`src/rtl/cpu_pkg.sv`:
```
// Shared CPU constants and the boot loader state encoding.
// Optional checksum support in the loader is enabled with LOADER_CHECKSUM_EN.
package cpu_pkg;

  localparam int unsigned INST_ADDR_WIDTH = 8;
  localparam int unsigned INST_DATA_WIDTH = 32;
  localparam int unsigned LDR_LEN_WIDTH   = 16;
  localparam int unsigned BYTE_WIDTH      = 8;

  typedef enum logic [2:0] {
    IDLE,
    LEN_LO,
    LEN_HI,
    DATA,
    WRITE,
    CHK,
    DONE,
    ERR
  } loader_state_t;

  // States in which the loader accepts stream bytes.
  function automatic logic is_receiving(input loader_state_t s);
    return s inside {LEN_LO, LEN_HI, DATA, CHK};
  endfunction

  function automatic logic is_busy(input loader_state_t s);
    return !(s inside {IDLE, DONE, ERR});
  endfunction

endpackage

```
`src/rtl/byte_word_packer.sv`:
```
// Assembles little-endian bytes into a 32-bit instruction word.
// word_valid_c flags the byte that completes the word.
module byte_word_packer
  import cpu_pkg::*;
(
  input  logic                       clk,
  input  logic                       rst_n,
  input  logic                       clear,
  input  logic                       in_valid,
  input  logic [BYTE_WIDTH-1:0]      in_data,
  output logic [INST_DATA_WIDTH-1:0] word,
  output logic                       word_valid_c
);

  logic [1:0] idx_q;

  always_ff @(posedge clk or negedge rst_n) begin
    if (!rst_n) begin
      idx_q <= '0;
      word  <= '0;
    end else if (clear) begin
      idx_q <= '0;
    end else if (in_valid) begin
      word[{idx_q, 3'b000} +: BYTE_WIDTH] <= in_data;
      idx_q                               <= idx_q + 2'd1;
    end
  end

  assign word_valid_c = in_valid && (idx_q == 2'd3);

endmodule

```
`src/rtl/inst_mem_loader.sv`:
```
// Boot loader: parses a length header, packs bytes into words, writes the instruction SRAM.
// Define LOADER_CHECKSUM_EN to require a trailing XOR checksum byte.
module inst_mem_loader
  import cpu_pkg::*;
#(
  parameter int unsigned INST_ADDR_WIDTH = cpu_pkg::INST_ADDR_WIDTH,
  parameter int unsigned INST_DATA_WIDTH = cpu_pkg::INST_DATA_WIDTH
) (
  input  logic                       clk,
  input  logic                       rst_n,
  input  logic                       start,
  input  logic                       s_valid,
  input  logic [7:0]                 s_data,
  output logic                       s_ready,
  output logic                       inst_sram_wr,
  output logic [INST_ADDR_WIDTH-1:0] inst_sram_addr,
  output logic [INST_DATA_WIDTH-1:0] inst_sram_data,
  output logic                       busy,
  output logic                       done,
  output logic                       err,
  output logic                       core_run
);

  localparam int unsigned ADDR_CNT_WIDTH = INST_ADDR_WIDTH + 1;
  localparam int unsigned DEPTH          = 1 << INST_ADDR_WIDTH;

`ifdef LOADER_CHECKSUM_EN
  localparam loader_state_t END_STATE = CHK;
`else
  localparam loader_state_t END_STATE = DONE;
`endif

  loader_state_t              state_q, state_d;
  logic                       xfer_c;
  logic                       start_acc_c;
  logic                       word_valid_c;
  logic                       last_word_c;
  logic [7:0]                 len_lo_q;
  logic [LDR_LEN_WIDTH-1:0]   len_full_c;
  logic [LDR_LEN_WIDTH-1:0]   words_rem_q;
  logic [ADDR_CNT_WIDTH-1:0]  addr_q;
  logic                       unused_addr_msb;

  assign xfer_c          = s_valid & s_ready;
  assign start_acc_c     = start && (state_q inside {IDLE, DONE, ERR});
  assign len_full_c      = {s_data, len_lo_q};
  assign last_word_c     = (words_rem_q == LDR_LEN_WIDTH'(1));
  assign inst_sram_addr  = addr_q[INST_ADDR_WIDTH-1:0];
  // Extra counter bit only exists so a full-depth image never wraps onto address 0.
  assign unused_addr_msb = addr_q[INST_ADDR_WIDTH];

  byte_word_packer u_packer (
    .clk          (clk),
    .rst_n        (rst_n),
    .clear        (start_acc_c),
    .in_valid     (xfer_c && (state_q == DATA)),
    .in_data      (s_data),
    .word         (inst_sram_data),
    .word_valid_c (word_valid_c)
  );

`ifdef LOADER_CHECKSUM_EN
  logic [7:0] csum_q;

  always_ff @(posedge clk or negedge rst_n) begin
    if (!rst_n) begin
      csum_q <= '0;
    end else if (start_acc_c) begin
      csum_q <= '0;
    end else if (xfer_c && (state_q == DATA)) begin
      csum_q <= csum_q ^ s_data;
    end
  end
`endif

  // Next-state logic.
  always_comb begin
    state_d = state_q;
    case (state_q)
      IDLE, DONE, ERR: if (start) state_d = LEN_LO;
      LEN_LO:          if (xfer_c) state_d = LEN_HI;
      LEN_HI: begin
        if (xfer_c) begin
          if (len_full_c == '0)               state_d = END_STATE;
          else if (32'(len_full_c) > DEPTH)   state_d = ERR;
          else                                state_d = DATA;
        end
      end
      DATA:            if (word_valid_c) state_d = WRITE;
      WRITE:           state_d = last_word_c ? END_STATE : DATA;
`ifdef LOADER_CHECKSUM_EN
      CHK:             if (xfer_c) state_d = (s_data == csum_q) ? DONE : ERR;
`endif
      default:         state_d = IDLE;
    endcase
  end

  // State register with outputs decoded from the next state so they are all flops.
  always_ff @(posedge clk or negedge rst_n) begin
    if (!rst_n) begin
      state_q      <= IDLE;
      s_ready      <= 1'b0;
      busy         <= 1'b0;
      done         <= 1'b0;
      err          <= 1'b0;
      core_run     <= 1'b0;
      inst_sram_wr <= 1'b0;
    end else begin
      state_q      <= state_d;
      s_ready      <= is_receiving(state_d);
      busy         <= is_busy(state_d);
      done         <= (state_d == DONE);
      err          <= (state_d == ERR);
      core_run     <= (state_d == DONE);
      inst_sram_wr <= (state_d == WRITE);
    end
  end

  // Header latch, word counter and write address.
  always_ff @(posedge clk or negedge rst_n) begin
    if (!rst_n) begin
      len_lo_q    <= '0;
      words_rem_q <= '0;
      addr_q      <= '0;
    end else if (start_acc_c) begin
      words_rem_q <= '0;
      addr_q      <= '0;
    end else begin
      case (state_q)
        LEN_LO: if (xfer_c) len_lo_q <= s_data;
        LEN_HI: if (xfer_c) words_rem_q <= len_full_c;
        WRITE: begin
          addr_q      <= addr_q + ADDR_CNT_WIDTH'(1);
          words_rem_q <= words_rem_q - LDR_LEN_WIDTH'(1);
        end
        default: ;
      endcase
    end
  end

endmodule

```
`config.mk`:
```
export PLATFORM = asap7
export DESIGN_NAME = inst_mem_loader
export DESIGN_NICKNAME = d
export VERILOG_FILES = /design/src/rtl/cpu_pkg.sv /design/src/rtl/byte_word_packer.sv /design/src/rtl/inst_mem_loader.sv
export SDC_FILE = /design/constraint.sdc
export NUM_CORES = 1
export LEC_CHECK = 0
export BUFFER_PORTS_ARGS = -buffer_cell BUFx4_ASAP7_75t_R
export CAP_MARGIN = 20
export CORE_MARGIN = 3
export CORE_UTILIZATION = 30
export CORNER = BC
export CTS_BUF_LIST = BUFx4_ASAP7_75t_R
export CTS_CLUSTER_SIZE = 25
export DETAILED_ROUTE_END_ITERATION = 7
export GPL_TIMING_DRIVEN = 0
export HOLD_SLACK_MARGIN = 12.0
export PLACE_DENSITY = 0.54
export SYNTH_ARGS = -nofsm -noshare
export SYNTH_HDL_FRONTEND = slang
export SYNTH_SLANG_ARGS = --single-unit
```
`constraint.sdc`:
```
# times in ps, capacitances in fF
create_clock -name clk -period 240 [get_ports clk]
set_clock_uncertainty 10 [all_clocks]
set_input_delay 36 -clock clk [delete_from_list [all_inputs] [get_ports clk]]
set_output_delay 36 -clock clk [all_outputs]
set_load 2 [all_outputs]
```
==> results.txt, run 1 <==
Status = finished, final reports clean
Yosys cell types = 35
Period utilization = 97.2%
CTS tree = built
Yosys warns = 1
Net switching fraction of the power = 37.7%
Largest net degree at the start of global routing = 75
Die ar. = 384 sq um
Final Power = 0.00238 W
Syn avg cell area = 0.142 sq um
Seq/Total Area, Yosys = 50.7%
Via density = 6.26
Psw = 0.000897 W
Cell with the most instances after synthesis = DFFASRHQNx1
Vias in the first global route = 3628
Ordered cell list for the critical path = AND4x2 > AND3x1 > AND2x2 > AND3x1 > XNOR2x2 > AO222x2
Synth cell count leaders = DFFASRHQNx1, INVx1, AO21x1
Critical Path RT = 274 ps
H-tree lvl count = 3
Fill cells = 906
Core area = 179 sq um
Pre-antenna DRT Iters = 4
Max VDD drop = 6120 uV
Hpwl dp = 966 um
Leading area contributor after synthesis = DFFASRHQNx1
CP most frequent cell = AND3x1
Post-synth ARST share = 100%
CP Launch Type = register
Setup TNS = 0 ps
Worst r2r src = words_rem_q[1]
Share of post-route cells with drive strength above 1 = 30.4%
DIE WIDTH = 19.6 um
Clock-pin slew on the worst setup and hold paths = 19 ps
Post-Syn Area = 55.4 sq um
Hold crit path type = input pin to asynchronous set/reset pin
Cells after Synth = 391
Worst-margin pin slew = 183 ps
Combinational Power Share = 50.7%
# rows = 49
Clock group share of total power = 12.1%
Max Fclk = 4290 MHz
RSZ-0062 raised after global routing = false
GRT Total Usage = 4.20%
Height of the die = 19.6 um
DRT antenna net count = 0
Critical-path top delay cell = DFFASRHQNx1
WL/cell = 2.04 um
Clk buf depth = 2
# Max-Cap Violations = 0
CP max FO = 6
CP Class = register to register
Power per Cell Area = 33800 nW/um^2
Ys flop type = DFFASRHQNx1
Slowest stage delay, CP = 53 ps
TritonCTS buffer count = 9
Final Hold Fails = 0
Post-synth top area share = 50.7%
Sink Count = 74
Starting density of the core = 30.9%
Top cells by area, synth = DFFASRHQNx1, AO21x1, INVx1
Final setup violation count = 0
R2R setup slack = 7 ps
1st-iter DRT viols = 94
CP endpoint kind = register
Total routed wirelength = 1.34 mm
Root Driver = BUFx4
P&R area growth vs syn = 27.1%
DRC = 0
Sequential power share = 37.2%
#FFs+latches synth = 74
GRT overflow = 0
Routability congestion estimate from global placement = 0.537
Int Pwr = 0.00148 W
Worst-Skew Late Latency = 48 ps
Number of antenna diodes = 0
Period minus WS final = 233 ps
R2R depth = 6
Port Buf Inserts = 57
FF-to-FF End = words_rem_q[9]
First-pass GRT wire length = 2.04 mm
Post-layout nets = 566
Crit path DAT = 267 ps
Slew margin rel. = 42.8%
Slew Limit Fails = 0
I/O pin count = 58
Vias = 4112
Pleak = 33.7 nW
[critical path: cells and delay by family, from the launching register on]
kind / cells / cell delay [ps]
AND/OR/NAND/NOR: 4 / 110
flip-flops: 1 / 53
XOR/XNOR: 1 / 26
AO/OA/AOI/OAI: 1 / 28
[how the worst max path moves through the flow]
stage	from	to	slack (ps)	cells past startpoint
after CTS	state_q[0]	u_packer.word[2]	0.2	7
after global placement	state_q[0]	u_packer.word[2]	5	7
final	words_rem_q[1]	words_rem_q[9]	7	6
after detailed placement	state_q[0]	u_packer.word[2]	3	7
after global routing	u_packer.idx_q[0]	s_ready	1	7
after floorplan	state_q[0]	u_packer.word[2]	18	7
[state kept, by name (all words and copies together) (netlist names)]
name and cells:
addr_q 8, inst_sram_wr 1, err 1, busy 1, words_rem_q 16, core_run 1, state_q 3, s_ready 1
len_lo_q 8, u_packer.word 32, u_packer.idx_q 2
[placed cells by master, fill, tap and decap left out, types with 3 or more instances in the layout]
cell type	synthesis	final
BUFx4	0	66
XNOR2x2	3	3
INVx1	66	66
AO21x1	45	45
BUFx3	4	7
INVx2	3	5
OAI21x1	6	6
NOR2x1	33	33
OR5x1	4	4
DFFASRHQNx1	74	74
AND3x1	29	29
AO32x1	5	5
OR3x1	6	6
AO221x1	8	8
BUFx2	14	33
NAND2x1	19	19
OR2x2	6	6
AOI21x1	7	7
AND2x2	13	13
TIEHIx1	1	74
OR4x1	5	5
OA21x2	18	18
INVx3	1	3
AND4x1	5	4
[logic make-up (layout without fill, tap and decap cells)]
| logic type | count (synthesis) | in the layout | synth area share [%] |
|---|---|---|---|
| flip-flops | 74 | 74 | 50.7 |
| other | 1 | 74 | 0.0790 |
| AO/OA/AOI/OAI | 96 | 96 | 18.4 |
| AND/OR/NAND/NOR | 124 | 124 | 20.6 |
| buffers and inverters | 92 | 187 | 9.08 |
| XOR/XNOR | 4 | 4 | 1.18 |
[cell type report]
cell class	instances	area (sq um)	share of cell area (%)
tie cells	74	3.24	4.60
well taps	98	2.86	4.06
repair buffers	79	7.46	10.6
multi-input cells	224	22.3	31.6
clock buffers	9	0.919	1.31
clock inverters	7	0.554	0.787
flip-flops and latches	74	28.1	39.9
inverters	70	3.13	4.45
plain buffers	22	1.90	2.69
[through the flow]
step / hold WS [ps] / cells / setup slack, ps / cell area [sq um] / util, %
CTS: 12.1 / 647 / 0.177 / 69.6 / 38.8
finish: 13.4 / 657 / 6.68 / 70.4 / 39.2
floorplan: 9.10 / 464 / 17.6 / 58.6 / -
global placement: 30.9 / 619 / 5.03 / 67.2 / 37.5
global route: 12.6 / 657 / 1.04 / 70.4 / 39.2
detailed placement: 31.0 / 619 / 2.99 / 67.2 / 37.5
[per-layer routing]
layer  vias to the layer above  wire length [um]  GRT usage (%)
M7                           -                 0              0
M1                        1539                 -              -
M4                          45               111           1.66
M5                           0                44           1.55
M6                           0                 0              0
M2                        2337               555           9.76
M3                         191               632           7.60
[power groups by stage]
stage | registers (W) | logic, W | clock network [W]
final | 0.000886 | 0.00121 | 0.000288
after floorplan | 0.000882 | 0.000880 | 0
after CTS | 0.000891 | 0.00120 | 0.000294
after global routing | 0.000899 | 0.00127 | 0.000310
after detailed placement | 0.000902 | 0.00119 | 0
after global placement | 0.000902 | 0.00118 | 0
[timing repair]
action                                 in CTS  in global routing
resized for setup                           0                  1
setup endpoints to repair                   0                 18
endpoints found under the hold margin     102                 12
hold buffers                               12                  7
setup buffers                               0                  3
Note: power is estimated with default switching activity, not from simulation.
==> run 2, diff against run 1 <==
- CORE_ASPECT_RATIO: default -> 2
- CORE_MARGIN: 3 -> 1
==> run 2 against run 1 <==
Combinational power barely moved. Worst setup slack got worse by 2.6 ps. Utilization rose by 0.46 points. Non-clock buffer count rose by 1. Worst hold slack improved by 2.2 ps. Largest power group unchanged.
==> results.txt, run 2 (synthesis gave the netlist of run 1 again) <==
Status = finished, final reports clean
1st-iter DRT viols = 82 (-13%)
Critical-path top delay cell = DFFASRHQNx1
Share of post-route cells with drive strength above 1 = 30.5% (+0.12 points)
P&R area growth vs syn = 29.5%
Largest net degree at the start of global routing = 73 (-2.7%)
Power per Cell Area = 33200 nW/um^2 (-1.7%)
Starting density of the core = 30.7% (-0.23 points)
Via density = 5.69 (-9.1%)
R2R depth = 6 (unchanged)
Dpl cells = 661 (+6.8%)
Period utilization = 98.3% (+1.1 points)
CP Launch Type = register
H-tree lvl count = 3 (unchanged)
Pre-antenna DRT Iters = 4 (unchanged)
Vias in the first global route = 3943 (+8.7%)
Core area = 181 sq um (+0.74%)
GRT overflow = 0 (unchanged)
Sink Count = 74 (unchanged)
Max Fclk = 4240 MHz (-1.1%)
Worst-margin pin slew = 144 ps (-39.5 ps)
Die ar. = 246 sq um (-36%)
Largest register by flop count = u_packer.word
# Max-Cap Violations = 0 (unchanged)
First-pass GRT wire length = 2.01 mm (-1.4%)
Height of the die = 21.2 um (+8.3%)
Largest register FFs = 32 (unchanged)
CP Buf/Inv Count = 0 (unchanged)
Fill cells = 945 (+4.3%)
Pleak = 33.8 nW (+0.32%)
CP Class = register to register
DIE WIDTH = 11.6 um (-41%)
CP most frequent cell = AND3x1
Root Driver = BUFx4
Vias = 3982 (-3.2%)
Clock-pin slew on the worst setup and hold paths = 19 ps (about the same)
DRC = 0 (unchanged)
Slew Limit Fails = 0 (unchanged)
Worst-Skew Late Latency = 49 ps (about the same)
Slowest stage delay, CP = 53 ps (about the same)
R2R setup slack = 4 ps (-3 ps)
WL/cell = 1.81 um (-11%)
Fin cells = 700 (+6.5%)
Number of antenna diodes = 0 (unchanged)
DRT antenna net count = 0 (unchanged)
Total routed wirelength = 1.27 mm (-5.6%)
Routability congestion estimate from global placement = 0.537 (about the same)
I/O pin count = 58 (unchanged)
Clk buf depth = 2 (unchanged)
Final Power = 0.00238 W (+0.15%)
Ordered cell list for the critical path = AND4x2 > AND3x1 > AND2x2 > AND3x1 > XNOR2x2 > AO222x2
# rows = 70 (+43%)
FF-to-FF End = words_rem_q[9]
Commonest non-fill, non-tap cells in the layout = DFFASRHQNx1, TIEHIx1, INVx1, BUFx4, AO21x1
CTS tree = built
Post-layout nets = 567 (+0.18%)
Final setup violation count = 0 (unchanged)
TritonCTS buffer count = 9 (unchanged)
RSZ-0062 raised after global routing = false
Hold worst-path end = u_packer.word[17]
CP endpoint kind = register
Worst r2r src = words_rem_q[1]
Final Hold Fails = 0 (unchanged)
Hold crit path type = input pin to register
Period minus WS final = 236 ps (+2.55 ps)
Critical Path RT = 274 ps (about the same)
Hold_sp = s_data[1]
Hpwl dp = 933 um (-3.4%)
CP max FO = 6 (unchanged)
WHS Path Cells = 3
Port Buf Inserts = 57 (unchanged)
Max VDD drop = 6690 uV (+9.4%)
Crit path DAT = 270 ps (+3 ps)
Setup TNS = 0 ps (unchanged)
Slew margin rel. = 55.2% (+12 points)
Crit path max-delay family = simple AND/OR/NAND/NOR gates
Biggest regs = u_packer.word: 32 flops, words_rem_q: 16 flops
GRT Total Usage = 6.56% (+2.4 points)
## run 2: stage by stage
| step | utilization [%] | worst slack [ps] | hold WS, ps | cell area [sq um] |
|---|---|---|---|---|
| after global routing | 39.7 | 0.604 | 12.4 | 71.7 |
| after floorplan | - | 17.6 | 9.10 | 58.6 |
| after CTS | 39.2 | 0.598 | 12.0 | 70.9 |
| after detailed placement | 37.9 | 5.57 | 30.6 | 68.5 |
| after global placement | 37.9 | 6.50 | 31.1 | 68.5 |
| final | 39.7 | 4.13 | 15.6 | 71.7 |
## run 2: worst max path at each step
stage,from,to,slack [ps],depth (start not counted)
detailed placement,state_q[0],u_packer.word[2],6,7
global placement,words_rem_q[2],words_rem_q[9],6,6
finish,words_rem_q[1],words_rem_q[9],4,6
global route,words_rem_q[1],words_rem_q[9],0.6,6
floorplan,state_q[0],u_packer.word[2],18,7
CTS,words_rem_q[2],words_rem_q[9],0.6,6
## run 2: final cells by class
cell class	instances	area, sq um	area share (%)
Clock inverter	7	0.554	0.772
Tap cell	140	4.08	5.69
Timing Repair Buffer	80	7.60	10.6
Inverter	70	3.13	4.37
Multi-Input combinational cell	224	22.3	31.0
Tie cell	74	3.24	4.51
Sequential cell	74	28.1	39.1
Clock buffer	9	0.919	1.28
Buffer	22	1.90	2.64
## run 2: worst reg2reg max path: stages, from the launching register on
cell,delay [ps]
DFFASRHQNx1,53
AND4x2,40
AND3x1,27
AND2x2,24
AND3x1,23
XNOR2x2,26
AO222x2,29
## run 2: where the power goes
group          switching (W)  internal (W)
logic               0.000550      0.000659
registers           0.000166      0.000721
clock network       0.000181      0.000105
## run 2: routing by layer
layer / routed length, um / vias up / share of wire (%) / GRT usage (%)
M3: 729 / 167 / 57 / 15.1
M2: 423 / 2229 / 33 / 12.3
M5: 47 / 0 / 3.7 / 2.61
M7: 0 / - / 0 / 0
M4: 68 / 45 / 5.4 / 1.67
M6: 0 / 0 / 0 / 0
M1: - / 1541 / - / -
## run 2: repair_timing
item	4_1_cts	5_1_grt
setup buffers	0	3
endpoints found under the setup margin	0	16
hold endpoints to repair	91	10
gates resized for setup	0	1
hold buffers	13	7
==> run 3, diff against run 2 <==
- ABC_AREA: default -> 1
==> run 3 against run 2 <==
Total power up 2.9%. Global-route usage grew 0.066 points. Wire length is 12% higher. Die area grew 11%. Sequential cell count did not move. Sequential share of layout area shrank 3.0 points. Non-clock buffer count fell by 16. Fmax is 3.6% higher. Critical path depth increased by 3. Worst setup slack better by 8.3 ps. Worst hold slack worse by 0.29 ps. Area after synthesis up 13%. Critical path type unchanged.
==> results.txt, run 3 <==
Post-synth top area share = 45.0% (-5.7 points)
Max Fclk = 4390 MHz (+3.6%)
Number of antenna diodes = 0 (unchanged)
CTS resizes = 0 (unchanged)
Hold crit path type = input pin to register
Critical Path RT = 265 ps (-9 ps)
Cell count along the critical path = 9 (+3)
Biggest regs = u_packer.word: 32 flops, words_rem_q: 16 flops
# rows = 75 (+7.1%)
Routability congestion estimate from global placement = 0.540 (+0.71%)
Period minus WS final = 228 ps (-8.25 ps)
Worst-margin pin slew = 158 ps (+14.7 ps)
Yosys warns = 1 (unchanged)
Most common cell after layout, fill and taps aside = INVx1
Slew Limit Fails = 0 (unchanged)
Crit path DAT = 253 ps (-17 ps)
Clock-pin slew on the worst setup and hold paths = 18 ps (about the same)
GRT overflow = 0 (unchanged)
Largest register by flop count = u_packer.word
Total routed wirelength = 1.42 mm (+12%)
Ys flop type = DFFASRHQNx1
H-tree lvl count = 3 (unchanged)
Finished Cell Area = 77.7 sq um (+8.3%)
Slew margin rel. = 50.6% (-4.6 points)
Vias = 4341 (+9.0%)
Final Hold Fails = 0 (unchanged)
Via density = 5.63 (-1.0%)
DIE WIDTH = 12.2 um (+5.0%)
P&R area growth vs syn = 24.6%
Largest net degree at the start of global routing = 69 (-5.5%)
Setup TNS = 0 ps (unchanged)
# Max-Cap Violations = 0 (unchanged)
Yosys cell types = 31 (-11%)
Status = finished, final reports clean
Commonest non-fill, non-tap cells in the layout = INVx1, DFFASRHQNx1, TIEHIx1, AO21x1, BUFx4
WL/cell = 1.85 um (+1.9%)
Cell with the most instances after synthesis = INVx1
Ordered cell list for the critical path = NAND2x2 > NOR2x1 > INVx2 > NOR2x1 > NAND2x1 > NOR2x1 > NAND2x1 > AOI21x1 > OAI21x1
DRT M2 WL = 447 um (+5.7%)
Leading area contributor after synthesis = DFFASRHQNx1
CP Class = register to register
Period utilization = 94.8% (-3.4 points)
Critical-path top delay cell = DFFASRHQNx1
CP Launch Type = register
CP most frequent cell = NOR2x1
Synth cell count leaders = INVx1, DFFASRHQNx1, AO21x1
CP max FO = 5 (-1)
Post-Syn Area = 62.3 sq um (+13%)
Hpwl dp = 1.07 mm (+15%)
Pre-antenna DRT Iters = 3 (-1)
Worst-Skew Late Latency = 49 ps (about the same)
Power per Cell Area = 31600 nW/um^2 (-4.9%)
Cells after Synth = 465 (+19%)
#FFs+latches synth = 74 (unchanged)
TritonCTS buffer count = 9 (unchanged)
Clk buf depth = 2 (unchanged)
DR top layer = M5
Root Driver = BUFx4
1st-iter DRT viols = 104 (+27%)
M4 routed WL = 64 um (-5.9%)
Top cells by area, synth = DFFASRHQNx1, AO21x1, NOR2x1
Sink Count = 74 (unchanged)
Vias in the first global route = 4282 (+8.6%)
Crit path max-delay family = simple AND/OR/NAND/NOR gates
WHS Path Cells = 3 (unchanged)
Final setup violation count = 0 (unchanged)
Max VDD drop = 4550 uV (-32%)
Post-synth ARST share = 100% (unchanged)
DRC = 0 (unchanged)
Share of post-route cells with drive strength above 1 = 24.2% (-6.4 points)
First-pass GRT wire length = 2.23 mm (+11%)
RSZ-0062 raised after global routing = false
Post-layout nets = 628 (+11%)
Port Buf Inserts = 50 (-12%)
Starting density of the core = 30.3% (-0.33 points)
DRT antenna net count = 0 (unchanged)
Core area = 206 sq um (+14%)
Fill cells = 1111 (+18%)
Die ar. = 273 sq um (+11%)
CP endpoint kind = register
Height of the die = 22.4 um (+5.5%)
Fin cells = 771 (+10%)
CP Buf/Inv Count = 1 (+1)
Register area = 28.1 sq um (unchanged)
Largest register FFs = 32 (unchanged)
Slowest stage delay, CP = 61 ps (+8 ps)
Syn avg cell area = 0.134 sq um (-5.4%)
Seq/Total Area, Yosys = 45.0% (-5.7 points)
I/O pin count = 58 (unchanged)
Dpl cells = 738 (+12%)
R2R depth = 9 (+3)
Placed inst area = 75.0 sq um (+9.5%)
GRT Total Usage = 6.63% (+0.066 points)
Pleak = 39.0 nW (+16%)
Routed wl M3 = 861 um (+18%)
Footprint of the multi-input gates = 28.4 sq um (+27%)
CTS tree = built
==> run 3: changes by cell type after synthesis, moves of 6 or more <==
cell / previous run / this run
NAND2x1: 19 / 48
NOR2x1: 33 / 59
AO21x1: 45 / 63
OAI21x1: 6 / 22
INVx1: 66 / 75
AO221x1: 8 / 0
OA21x2: 18 / 10
AND3x1: 29 / 22
AOI21x1: 7 / 13
INVx2: 3 / 9
NOR2x2: 0 / 6
OR2x2: 6 / 0
==> run 3: layout make-up <==
| cell class | instances | area share [%] |
|---|---|---|
| plain buffers | 19 | 2.48 |
| clock buffers | 10 | 1.31 |
| clock inverters | 6 | 0.544 |
| multi-input cells | 285 | 36.5 |
| repair buffers | 67 | 8.16 |
| tie cells | 74 | 4.17 |
| well taps | 150 | 5.63 |
| inverters | 86 | 5.09 |
| flip-flops and latches | 74 | 36.1 |
==> run 3: cell families (layout without fill, tap and decap cells) <==
group                     after synthesis  count (layout)  synth area share [%]
and+or+nand+nor                       166             166                  26.0
AOI/OAI and AO/OA                     116             116                  18.7
buffers and inverters                 105             188                  9.43
DFF                                    74              74                  45.0
xor gates and xnor gates                3               3                 0.772
other                                   1              74                0.0702
==> run 3: final timing paths <==
| kind | startpoint | to | slack [ps] |
|---|---|---|---|
| setup / recovery | words_rem_q[0] | words_rem_q[13] | 12 |
| hold / removal | s_data[2] | u_packer.word[26] | 15 |
| max in group asynchronous | rst_n | u_packer.word[9] | 151 |
| hold reg to reg | words_rem_q[11] | words_rem_q[11] | 32 |
| min in group asynchronous | rst_n | u_packer.word[20] | 17 |
| setup reg to reg | words_rem_q[0] | words_rem_q[13] | 12 |
==> run 3: layer usage <==
layer | global-route usage [%] | vias up
M1 | - | 1682
M6 | 0 | 0
M7 | 0 | -
M3 | 16.4 | 159
M2 | 11.0 | 2456
M4 | 1.91 | 44
M5 | 2.41 | 0
==> run 3: report_power, final <==
part	internal, W	leakage, nW	switching, W	total, W
registers	0.000691	8.31	0.000159	0.000850
clock network	0.000111	1.04	0.000174	0.000285
logic	0.000589	29.6	0.000730	0.00132
==> run 3: worst reg2reg max path, delay by kind of cell (launching register included) <==
| family | cells | stage delay [ps] |
|---|---|---|
| buffers and inverters | 1 | 16 |
| flip-flops | 1 | 61 |
| AO/OA/AOI/OAI | 2 | 20 |
| AND/OR/NAND/NOR | 6 | 108 |
==> run 3: through the flow <==
step           utilization (%)  worst slack (ps)  hold WS, ps  total power [W]
6_report                  37.8              12.4         15.3          0.00245
5_1_grt                   37.8              2.04         12.5          0.00255
4_1_cts                   37.7              10.4         12.5          0.00247
3_5_place_dp              36.5              14.7         32.3          0.00218
3_3_place_gp              36.5              15.4         31.3          0.00217
2_1_floorplan                -              38.1         9.10          0.00185
==> run 3: timing repair <==
item,in CTS,in global routing
setup buffers,0,0
hold buffers,15,2
endpoints found under the hold margin,70,2
